$ cat config.mk
export PLATFORM = ihp-sg13g2
export DESIGN_NAME = ps2_frame_receiver
export DESIGN_NICKNAME = d
export VERILOG_FILES = /design/src/rtl/ps2_pkg.sv /design/src/rtl/ps2_sync2.sv /design/src/rtl/ps2_frame_receiver.sv
export SDC_FILE = /design/constraint.sdc
export NUM_CORES = 1
export LEC_CHECK = 0
export ABC_AREA = 1
export BUFFER_PORTS_ARGS = -buffer_cell sg13g2_buf_2
export CAP_MARGIN = 10
export CELL_PAD_IN_SITES_DETAIL_PLACEMENT = 1
export CELL_PAD_IN_SITES_GLOBAL_PLACEMENT = 1
export CORE_ASPECT_RATIO = 1.5
export CORE_UTILIZATION = 46
export CTS_CLUSTER_SIZE = 6
export DETAILED_ROUTE_END_ITERATION = 8
export PLACE_DENSITY = 0.79
export SETUP_SLACK_MARGIN = 0.3
export SYNTH_ARGS = -nofsm -noshare
export SYNTH_HDL_FRONTEND = slang
export SYNTH_SLANG_ARGS = --single-unit
$ cat constraint.sdc
create_clock -name Clock -period 1.55 [get_ports Clock]
set_input_delay 0.155 -clock Clock [delete_from_list [all_inputs] [get_ports Clock]]
set_output_delay 0.155 -clock Clock [all_outputs]
set_load 0.01 [all_outputs]
$ cat src/rtl/ps2_pkg.sv
// ps2_pkg: shared types and constants for the PS/2 device-to-host receive path.
package ps2_pkg;
    typedef enum logic [1:0] {IDLE, DATA, PARITY, STOP} ps2_rx_state_t;
    localparam int   PS2_DATA_BITS      = 8;
    localparam logic PS2_START_BIT      = 1'b0;
    localparam logic PS2_STOP_BIT       = 1'b1;
    localparam int   PS2_TIMEOUT_CYCLES = 10000;
endpackage

$ cat src/rtl/ps2_sync2.sv
// ps2_sync2: two-flop synchroniser for a raw PS/2 line, resetting to the idle-high level.
//   clk_i  - destination clock
//   rst_ni - asynchronous active-low reset (both flops go to 1)
//   d_i    - asynchronous input
//   q_o    - synchronised output
module ps2_sync2 (
    input  logic clk_i,
    input  logic rst_ni,
    input  logic d_i,
    output logic q_o
);
    logic meta_q, sync_q;
    always_ff @(posedge clk_i or negedge rst_ni)
        if (!rst_ni) begin
            meta_q <= 1'b1;
            sync_q <= 1'b1;
        end else begin
            meta_q <= d_i;
            sync_q <= meta_q;
        end
    assign q_o = sync_q;
endmodule

$ cat src/rtl/ps2_frame_receiver.sv
// ps2_frame_receiver: assembles and checks 11-bit PS/2 device-to-host frames, presents bytes via ready/ack.
//   Clock        - system clock
//   nReset       - asynchronous active-low reset
//   FallingEdge  - one-cycle pulse per PS/2 clock falling edge
//   PS2Data      - raw PS/2 data line
//   DataAck      - consumer took DataByte (only meaningful while DataReady=1)
//   DataByte     - last good byte, held while DataReady=1
//   DataReady    - level, set on good frame, cleared by DataAck
//   ParityError  - pulse: bad parity frame discarded
//   FramingError - pulse: bad stop bit or inter-edge timeout
//   Overrun      - pulse: good frame dropped because DataReady was still set
//   Busy         - frame in progress
module ps2_frame_receiver
    import ps2_pkg::*;
#(
    parameter  int TIMEOUT_CYCLES = PS2_TIMEOUT_CYCLES,
    localparam int CNT_W          = $clog2(TIMEOUT_CYCLES)
) (
    input  logic       Clock,
    input  logic       nReset,
    input  logic       FallingEdge,
    input  logic       PS2Data,
    input  logic       DataAck,
    output logic [7:0] DataByte,
    output logic       DataReady,
    output logic       ParityError,
    output logic       FramingError,
    output logic       Overrun,
    output logic       Busy
);
    localparam int BW = $clog2(PS2_DATA_BITS);

    ps2_rx_state_t            state_q, state_d;
    logic [PS2_DATA_BITS-1:0] shreg_q, shreg_d, byte_q, byte_d;
    logic [BW-1:0]            bit_q, bit_d;
    logic [CNT_W-1:0]         cnt_q, cnt_d;
    logic                     par_q, par_d, rdy_q, rdy_d;
    logic                     perr_q, perr_d, ferr_q, ferr_d, ovr_q, ovr_d, busy_q;
    logic                     data_s;

    ps2_sync2 u_sync (.clk_i(Clock), .rst_ni(nReset), .d_i(PS2Data), .q_o(data_s));

    always_comb begin
        state_d = state_q;
        shreg_d = shreg_q;
        byte_d  = byte_q;
        bit_d   = bit_q;
        par_d   = par_q;
        rdy_d   = rdy_q && !DataAck;
        perr_d  = 1'b0;
        ferr_d  = 1'b0;
        ovr_d   = 1'b0;
        // Inter-edge watchdog: only runs mid-frame, restarted by every edge.
        cnt_d   = (state_q == IDLE || FallingEdge) ? '0 : cnt_q + CNT_W'(1);
        case (state_q)
            IDLE:
                if (FallingEdge && data_s == PS2_START_BIT) begin
                    shreg_d = '0;
                    par_d   = 1'b0;
                    bit_d   = '0;
                    state_d = DATA;
                end
            DATA:
                if (FallingEdge) begin
                    shreg_d = {data_s, shreg_q[PS2_DATA_BITS-1:1]};
                    par_d   = par_q ^ data_s;
                    bit_d   = bit_q + BW'(1);
                    state_d = (bit_q == BW'(PS2_DATA_BITS - 1)) ? PARITY : DATA;
                end
            PARITY:
                if (FallingEdge) begin
                    // Fold the parity bit in: a good frame leaves par_q = 1.
                    par_d   = par_q ^ data_s;
                    state_d = STOP;
                end
            STOP:
                if (FallingEdge) begin
                    state_d = IDLE;
                    if (data_s != PS2_STOP_BIT)
                        ferr_d = 1'b1;
                    else if (!par_q)
                        perr_d = 1'b1;
                    else if (!rdy_q || DataAck) begin
                        byte_d = shreg_q;
                        rdy_d  = 1'b1;
                    end else
                        ovr_d = 1'b1;
                end
        endcase
        if (state_q != IDLE && !FallingEdge && cnt_q == CNT_W'(TIMEOUT_CYCLES - 1)) begin
            ferr_d  = 1'b1;
            state_d = IDLE;
            cnt_d   = '0;
        end
    end

    always_ff @(posedge Clock or negedge nReset)
        if (!nReset) begin
            state_q <= IDLE;
            shreg_q <= '0;
            byte_q  <= '0;
            bit_q   <= '0;
            cnt_q   <= '0;
            par_q   <= 1'b0;
            rdy_q   <= 1'b0;
            perr_q  <= 1'b0;
            ferr_q  <= 1'b0;
            ovr_q   <= 1'b0;
            busy_q  <= 1'b0;
        end else begin
            state_q <= state_d;
            shreg_q <= shreg_d;
            byte_q  <= byte_d;
            bit_q   <= bit_d;
            cnt_q   <= cnt_d;
            par_q   <= par_d;
            rdy_q   <= rdy_d;
            perr_q  <= perr_d;
            ferr_q  <= ferr_d;
            ovr_q   <= ovr_d;
            busy_q  <= (state_d != IDLE);
        end

    assign DataByte     = byte_q;
    assign DataReady    = rdy_q;
    assign ParityError  = perr_q;
    assign FramingError = ferr_q;
    assign Overrun      = ovr_q;
    assign Busy         = busy_q;
endmodule
Yosys cells after proc, flatten, opt, wreduce, memory -nomap -nowiden
Index checks and enable logic that the tools add are counted.
Widths: inputs -> output; s select.
Storage, ports and cells
  register bits: 43
  input bits: 5
  output and inout port bits: 13
  logic and storage cells: 79
Operators by class
  add/sub/neg operators: 2
  eq/ne operators: 8
  multiplexer cells: 36
  bitwise gates (word level): 2
  reductions and logical operators: 18
Operators by type and width (count)
  $mux 14: 2
  $mux 1: 20
  $mux 8: 2
  $pmux 8 s2: 1
  $add 14x1->14 const B: 1
  $eq 14x14->1 const B: 1
  $mux 2: 6
  $pmux 2 s4: 1
  $reduce_bool 2->1: 4
  $mux 3: 2
  $pmux 3 s2: 1
  $reduce_and 3->1: 2
  $reduce_and 5->1: 1
  $eq 2x2->1 const B: 2
  $logic_and 1x1->1: 4
  $ne 2x1->1 const B: 2
  $add 3x1->3 const B: 1
  $eq 3x3->1 const B: 1
  $logic_not 1->1: 3
  $eq 2x1->1 const B: 1
  $logic_not 2->1: 1
  $logic_or 1x1->1: 2
  $ne 2x2->1 const B: 1
  $pmux 1 s2: 1
  other kinds (3): 3

Logic depth before layout (Yosys ltp)
Gate-level depths: netlist (run 1).
  depth in word-level cells: 7
  mapped depth: 8
  gate-level depth less buffers: 8

Cells and area by module
From an unflattened synthesis (run 1), not the netlist that was laid out.
Second synthesis, totals
  cell total of the unflattened synthesis: 193
  area total of the unflattened synthesis: 3293.1 um^2
By module, submodules not included
  ps2_frame_receiver: instances 1, cells each 189, area an instance 3180.6 um^2, seq. area each 2008.5 um^2
  ps2_sync2: instances 1, cells each 4, area an instance 112.5 um^2, seq. area each 98.0 um^2

Least setup slack after synthesis (run 1)
Ideal clock, no wire load.
  path type: flip-flop to flip-flop
  from: register cnt_q[0]
  to: register cnt_q[13]
  library setup time: 0.119 ns
  data arrival time: 1.013 ns
  data required time: 1.431 ns
  slack: 0.418 ns
  cell stages (with the launch flop): 8
  buffers on the path: 0
  period minus slack after synthesis: 1.132 ns
  path through: dfrbpq_1 -> nand3_1 -> nor3_2 -> nand4_1 -> nor3_2 -> nand3_1 -> nand2b_2 -> nor2b_2
Between the ends
  word-level cells in the longest chain between the ends: 3
  elaborated cells on any way between the ends: 5
  classes of those cells: add/sub: 1; eq/ne: 1; mux: 2; reduce/logical: 1
RTL lines
  start, declared: line ps2_frame_receiver.sv:36  | logic [CNT_W-1:0] cnt_q, cnt_d;
  start signal, assigned: line ps2_frame_receiver.sv:115  | cnt_q <= cnt_d;
  $add 14x1->14 / $eq 14x14->1 (equally long branches): line ps2_frame_receiver.sv:54, ps2_frame_receiver.sv:90
  $mux 14 / $logic_and 1x1->1 (equally long branches): line ps2_frame_receiver.sv:54, ps2_frame_receiver.sv:90
  $mux 14 (*): line ps2_frame_receiver.sv:90  | if (state_q != IDLE && !FallingEdge && cnt_q == CNT_W'(TIMEOUT_CYCLES - 1)) begin
  net cnt_d[13]: line ps2_frame_receiver.sv:36
Mark *: on every way through the listed nets, which the timed path passes. The rest lies on a longest branch.
A chain may end at the register's enable or synchronous reset.

Final worst setup path (run 1)
Ends and elaborated chain as after synthesis.

==> flow_summary.ini, run 1 <==
[run_status]
status = completed

[critical_path]
slowest_stage = dfrbpq_2
arrival_ns = 1.33
cp_max_fo = 5
reg2reg_slack_ns = 0.34
startpoint_type = flip-flop
max_stage_delay_ns = 0.19
timing.rr.end = cnt_q[13]
endpoint_kind = flip-flop
cp_top_family = simple AND/OR/NAND/NOR gates
r2r_cells = 7
crit_type = reg2reg
cp.required_ns = 1.67
cp_cell_sequence = nand3_1, nor3_2, nand4_1, nor3_2, nand3_1, nand2b_2, nor2b_2
crit_buf_inv = 0
reg2reg_from = cnt_q[0]

[synthesis]
synth_comb_area_leader = simple AND/OR/NAND/NOR gates
synthSimpleGateAreaFrac_pct = 21.7
synth_xor_area_share_pct = 0.439
synthCells = 193
syn-num-nets = 198
synth_compound_area_share_pct = 8.72
avgSynthCellArea_sq_um = 17.1
synth-main-ff-cell = dfrbpq_1
syn_area_sq_um = 3310
yosysUniqueCellTypes = 21
yosys_warnings = 1
yosysSeqAreaShare_pct = 63.7
yosys_register_bits = 43
synth_mux_area_share_pct = 0

[clock_network]
cts_buffers = 9
htree_levels = 3
path_clk_slew_ns = 0.05
cts_sinks = 43
cts_root_buf = buf_4
cts_buffer_depth = 2
clk_latency_ns = 0.23
cts_tree = built
cts_hold_buf = 0

[global_routing]
antenna_found_initial = 0
grt_pass1_vias = 1494
grt_max_degree = 9
overflow = 0
grt_pass1_wl_mm = 9.81
grt_use_total_pct = 6.31

[place]
portBuffers = 17
gp_congestion = 0.439
dpl.hpwl_mm = 4.43

[layout]
nets = 256
final_common_cell = dfrbpq_1
fillers = 485
layout-drive-gt1-share_pct = 16.1
most-common-layout-cells = dfrbpq_1 (41), inv_1 (33), buf_1 (30)
synthToLayoutAreaGrowth_pct = 17.0
antenna_cells = 0

[sta]
finalSetupTns_ns = 0
skew_ns = 0.00660
slew_headroom_pct = 91.6
drv_fanout = 0
fin_crit_sh_pct = 78.0
tightest_slew_ns = 0.211
hold_viol_final = 0
period_needed_ns = 1.21
rsz0062_at_grt = yes
setup_viol = 0
fmax_mhz = 827
drv_slew = 0

[power_and_ir_drop]
p_sw_share_pct = 21.6
seqPwrFrac_pct = 68.0
finalPower_mw = 2.75
p_int_mw = 2.16
clkPwrFrac_pct = 17.3
p_leak_nw = 186
power_density_nw_per_um2 = 711
p_sw_mw = 0.594
combinationalPowerShare_pct = 14.7
ir_drop_mv = 6.92

[min_path]
hold_start = PS2Data
min_to = u_sync.meta_q
hold_path_depth = 2
hold_path.class = in2reg

[floorplanning]
start_util_pct = 47.2
die_width_microns = 104
taps = 0
die-area_sq_um = 14500
die_h_microns = 139
pin_count = 18
num_rows = 27
core_sq_um = 7010

[routing]
routedWlPerCell_microns = 23.9
finalWirelength_mm = 6.06
drcViolationCount = 0
drt_first_pass_iters = 4
dr_total_vias = 1523
ant_nets = 0
viasPerCell = 6.00
drtIter0Drc = 133

[job]
maxCapViolations = 0
-- cell usage after synthesis, types with 3 or more instances --
master / number / area, sq um
a21oi_1: 6 / 54.4
dfrbpq_1: 43 / 2110
inv_1: 30 / 163
nand2_1: 30 / 218
nand3_1: 4 / 36.3
nand4_1: 3 / 32.7
nor2_1: 27 / 196
nor2b_1: 3 / 27.2
nor3_1: 12 / 109
o21ai_1: 19 / 172
-- through the flow --
step	std cells	hold WS, ns	cell area (sq um)	util [%]	setup slack [ns]
6_report	254	0.0274	3870	55.2	0.341
2_1_floorplan	193	0.184	3310	-	0.418
3_3_place_gp	225	0.185	3570	50.9	0.310
3_5_place_dp	225	0.187	3570	50.9	0.195
5_1_grt	254	0.00839	3870	55.2	0.230
4_1_cts	247	0.0195	3790	54.1	0.303
-- worst max path at each step --
stage                  start   endpoint  cells after the start
floorplan           cnt_q[0]  cnt_q[13]                      7
global placement    cnt_q[0]  cnt_q[13]                      7
detailed placement  cnt_q[0]  cnt_q[13]                      7
CTS                 cnt_q[1]  cnt_q[13]                      7
global route        cnt_q[2]  cnt_q[13]                      7
finish              cnt_q[0]  cnt_q[13]                      7
-- timing repair --
| item | in CTS | in global routing |
|---|---|---|
| gates resized for setup | 2 | 7 |
| setup buffers | 8 | 7 |
| pin swaps | 5 | 6 |
| endpoints found under the setup margin | 4 | 13 |
-- power groups by stage --
stage               clock (mW)  combinational (mW)  sequential (mW)
CTS                      0.486               0.407             1.87
global route             0.540               0.460             1.89
global placement             0               0.364             1.88
detailed placement           0               0.394             1.89
floorplan                    0               0.229             1.88
finish                   0.475               0.405             1.87
-- area by class of cell --
cell class	count	area [sq um]	share of cell area, %
clock buffers	9	131	3.38
multi-input cells	118	1040	26.8
inverters	30	167	4.32
repair buffers	49	396	10.2
flip-flops and latches	43	2110	54.6
clock inverters	5	27.2	0.704
-- sequential cells by signal (all words and copies together) (netlist names), 2 cells and up --
signal,cells
DataByte,8
bit_q,3
cnt_q,14
shreg_q,8
state_q,2
-- routing by layer --
layer   global-route usage (%)  wire length, microns  up-vias
Metal1                       -                     -      780
Metal2                    19.6                  3920      698
Metal3                    7.17                  1970       45
Metal4                       0                   171        0
Metal5                       0                     0        -
-- logic make-up (layout without fill, tap and decap cells) --
group	count (synthesis)	after routing
AOI/OAI and AO/OA	30	30
xor gates and xnor gates	1	1
buffers and inverters	32	93
DFF	43	43
and+or+nand+nor	87	87
Power figures use the tool's default switching activity.
==> run 2, diff against run 1 <==
- clock period: 1.55 -> 1.3 ns (I/O delays scaled with it)
==> run 2 against run 1 <==
Core utilization increased by 4.1 points; sequential cell count is the same; register-to-register slack lost 0.29 ns; clock skew increased by 0.0012 ns; final cell count up 5.9%; critical path depth stayed put; via count rose by 0.20%; fmax decreased by 3.3%; power grew 23%; sequential share of layout area fell by 3.7 points; cell area up 7.5%; routed wire length is 6.8% higher; critical path type unchanged; largest power group unchanged; highest routed layer is now Metal5.
==> flow_summary.ini, run 2 (synthesis gave the netlist of run 1 again) <==
[run_status]
status = completed

[routing]
top_layer = Metal5
metal2Wirelength_mm = 4.16
drtIter0Drc = 56
drcViolationCount = 0
drt_first_pass_iters = 4
ant_nets = 0
wl_metal3_mm = 2.06
routedWlPerCell_microns = 24.1
wl_metal4_microns = 254
viasPerCell = 5.67
finalWirelength_mm = 6.47
dr_total_vias = 1526

[place]
portBuffers = 17
dpl.hpwl_mm = 4.31
preCtsSetupSlack_ns = 0.0358
dpl.cell_count = 220
gp_congestion = 0.440
post_dp_cell_area_sq_um = 3550

[sta]
tightest_slew_ns = 0.239
fin_crit_sh_pct = 96.2
finalSetupTns_ns = 0
slew_headroom_pct = 90.5
holdWs_ns = 0.112
drv_slew = 0
drv_fanout = 0
skew_ns = 0.00775
setup_viol = 0
fmax_mhz = 800
hold_viol_final = 0
rsz0062_at_grt = yes
final.setup.worst_slack_ns = 0.0493
period_needed_ns = 1.25

[layout]
multi_input_area_sq_um = 1140
nets = 269
fin_area_sq_um = 4160
top_register = cnt_q
layout-drive-gt1-share_pct = 29.4
largest_reg_flops = 14
final_common_cell = dfrbpq_1
layout.cells.non_filler = 269
utilization_pct = 59.3
most-common-layout-cells = dfrbpq_1 (39), inv_1 (32), buf_2 (30)
synthToLayoutAreaGrowth_pct = 25.7
antenna_cells = 0
fillers = 462
register_area_sq_um = 2110

[power_and_ir_drop]
power_density_nw_per_um2 = 811
p_leak_nw = 173
finalPower_mw = 3.37
ir_drop_mv = 5.27

[clock_network]
cts_buffer_depth = 2
clk_latency_ns = 0.24
cts_sinks = 43
cts_buffers = 9
cts_root_buf = buf_4
cts_tree = built
path_clk_slew_ns = 0.04
htree_levels = 3

[critical_path]
reg2reg_slack_ns = 0.05
critPathLaunch = cnt_q[1]
crit_type = reg2reg
cp_max_fo = 4
startpoint_type = flip-flop
reg2reg_from = cnt_q[1]
arrival_ns = 1.36
cp-endpoint = cnt_q[13]
cp.required_ns = 1.41
timing.rr.end = cnt_q[13]
r2r_cells = 7
endpoint_kind = flip-flop

[job]
maxCapViolations = 0

[floorplanning]
die_width_microns = 104
pin_count = 18
start_util_pct = 47.2
die-area_sq_um = 14500
taps = 0
core_sq_um = 7010
num_rows = 27
die_h_microns = 139

[global_routing]
grt_use_total_pct = 6.48
overflow = 0
antenna_found_initial = 0
grt_pass1_vias = 1541
grt_pass1_wl_mm = 9.94
grt_max_degree = 9

[min_path]
hold_start = DataAck
hold_path.class = in2reg
[run 2: changes by cell type in the layout (fill, tap and decap cells not counted), sizes merged]
cell / change
buf: +14
dlygate4sd3: +1
[run 2: how the worst min path moves through the flow]
stage / end / depth (start not counted) / slack (ns)
floorplan: u_sync.meta_q / 1 / 0.18
global placement: u_sync.q_o / 0 / 0.19
detailed placement: u_sync.q_o / 0 / 0.19
CTS: Overrun / 3 / 0.10
global route: Overrun / 3 / 0.09
finish: Overrun / 3 / 0.11
[run 2: routing by layer]
metal / GRT usage, % / up-vias
Metal3: 7.47 / 40
Metal5: 0 / -
Metal4: 0.300 / 2
Metal2: 19.7 / 683
Metal1: - / 801
[run 2: timing repair]
action                     in CTS  in global routing
pin swaps                      12                 13
setup endpoints to repair      23                 27
gates resized for setup        22                 24
hold buffers                    1                  0
setup buffers                  20                 12
hold endpoints to repair        1                  0
[run 2: power breakdown]
part	total [mW]	internal (mW)	switching, mW
clock	0.591	0.283	0.307
sequential	2.23	2.13	0.0952
combinational	0.552	0.214	0.338
[run 2: final cells by class]
cell class | instances | area share, %
sequential | 43 | 50.9
multi-input combinational | 118 | 27.4
timing repair buffer | 62 | 13.5
inverter | 30 | 4.15
clock buffer | 11 | 3.49
clock inverter | 5 | 0.655
[run 2: critical path, stage by stage, from the launching register on]
cell      delay (ns)
dfrbpq_2        0.19
nand3_1         0.14
nor3_2          0.13
nand4_1         0.20
nor3_2          0.17
nand3_1         0.17
nand2b_2        0.05
nor2b_2         0.10
==> run 3, diff against run 2 <==
- CORE_MARGIN: default -> 35
==> run 3 against run 2 <==
Register-to-register slack improved by 0.04 ns; sequential power barely moved; fmax rose by 3.4%; routed wire length rose by 3.4%; cell area fell by 1.6%; combinational power barely moved; final cell count did not move; die area rose by 67%; clock power fell by 4.9%; via count rose by 1.8%; non-clock buffer count rose by 2; core utilization rose by 0.87 points; critical path type unchanged; largest cell class unchanged.
==> flow_summary.ini, run 3 (synthesis gave the netlist of run 1 again) <==
[run_status]
status = completed

[power_and_ir_drop]
p_leak_nw = 158
power_density_nw_per_um2 = 818
finalPower_mw = 3.34
ir_drop_mv = 12.6

[place]
portBuffers = 17
gp_congestion = 0.467
post_dp_cell_area_sq_um = 3590
dpl.cell_count = 225
dpl.hpwl_mm = 4.77
preCtsSetupSlack_ns = 0.0592

[routing]
drt_first_pass_iters = 4
viasPerCell = 5.78
dr_total_vias = 1554
drcViolationCount = 0
drtIter0Drc = 80
ant_nets = 0
routedWlPerCell_microns = 24.9
finalWirelength_mm = 6.69

[sta]
period_needed_ns = 1.21
holdWs_ns = 0.122
rsz0062_at_grt = yes
fin_crit_sh_pct = 93.0
drv_slew = 0
slew_headroom_pct = 91.0
fmax_mhz = 827
finalSetupTns_ns = 0
final.setup.worst_slack_ns = 0.0906
hold_viol_final = 0
setup_viol = 0
drv_fanout = 0
tightest_slew_ns = 0.225
skew_ns = 0.00682

[global_routing]
grt_pass1_wl_mm = 10.3
antenna_found_initial = 0
grt_use_total_pct = 3.75
grt_max_degree = 9
grt_pass1_vias = 1545
overflow = 0

[floorplanning]
pin_count = 18
start_util_pct = 48.7
die_width_microns = 139
num_rows = 26
taps = 0
die_h_microns = 174
die-area_sq_um = 24200
core_sq_um = 6790

[layout]
layout.cells.non_filler = 269
most-common-layout-cells = dfrbpq_1 (39), buf_1 (33), inv_1 (31)
antenna_cells = 0
top_register = cnt_q
nets = 271
layout-drive-gt1-share_pct = 26.0
synthToLayoutAreaGrowth_pct = 23.7
register_area_sq_um = 2110
fin_area_sq_um = 4090
utilization_pct = 60.2
final_common_cell = dfrbpq_1
largest_reg_flops = 14
fillers = 467
multi_input_area_sq_um = 1100

[job]
maxCapViolations = 0

[critical_path]
crit_type = reg2reg
max_stage_delay_ns = 0.20
r2r_cells = 8
slowest_stage = dfrbpq_2
cp_max_fo = 4
cp.required_ns = 1.42
timing.rr.end = cnt_q[13]
reg2reg_slack_ns = 0.09
cp_cell_sequence = nand3_1, nor3_2, nand4_1, buf_2, nor3_2, nand3_1, nand2b_2, nor2b_2
reg2reg_from = cnt_q[1]
arrival_ns = 1.32
startpoint_type = flip-flop
endpoint_kind = flip-flop

[clock_network]
htree_levels = 3
cts_sinks = 43
cts_tree = built
cts_root_buf = buf_4
cts_buffers = 9
cts_buffer_depth = 2
clk_latency_ns = 0.23
path_clk_slew_ns = 0.05

[min_path]
hold_path.class = in2reg
hold_start = DataAck
hold_path_depth = 3
min_to = Overrun
-- run 3: cell types whose count changed in the layout (fill, tap and decap cells not counted), moves of 2 or more --
| cell | before | now |
|---|---|---|
| nor3_2 | 10 | 7 |
| inv_2 | 2 | 4 |
| nor3_1 | 4 | 7 |
| buf_1 | 29 | 33 |
| buf_4 | 11 | 9 |
-- run 3: worst max-delay path, delay by kind of cell (launching register included) --
family / cells / cell delay [ns]
simple gates: 7 / 0.77
flops: 1 / 0.20
buf+inv: 1 / 0.12
-- run 3: per-layer routing --
metal   vias up  GRT usage [%]  wire length (microns)
Metal2      707           11.1                   4320
Metal4        2              0                    121
Metal1      806              -                      -
Metal5        -              0                      4
Metal3       39           4.55                   2240
-- run 3: timing repair --
| action | CTS | global route |
|---|---|---|
| setup endpoints to repair | 25 | 33 |
| pin swaps | 11 | 10 |
| setup buffers | 17 | 12 |
| hold endpoints to repair | 1 | 0 |
| hold buffers | 1 | 0 |
| resized for setup | 20 | 14 |
-- run 3: worst max path at each step --
stage,slack [ns],from,cells after the start,end
after global routing,0.02,cnt_q[1],8,cnt_q[13]
after global placement,0.16,cnt_q[1],7,cnt_q[13]
after CTS,0.06,cnt_q[2],7,cnt_q[13]
after detailed placement,0.06,cnt_q[1],7,cnt_q[13]
final,0.09,cnt_q[1],8,cnt_q[13]
after floorplan,0.17,cnt_q[1],7,cnt_q[13]
-- run 3: power breakdown --
part | internal (mW) | switching (mW)
Combinational | 0.212 | 0.338
Clock | 0.266 | 0.296
Sequential | 2.13 | 0.0972
-- run 3: layout make-up --
type,count,share of cell area [%]
Inverter,30,4.17
Clock buffer,9,3.19
Clock inverter,5,0.665
Sequential cell,43,51.7
Timing Repair Buffer,64,13.3
Multi-Input combinational cell,118,27.0
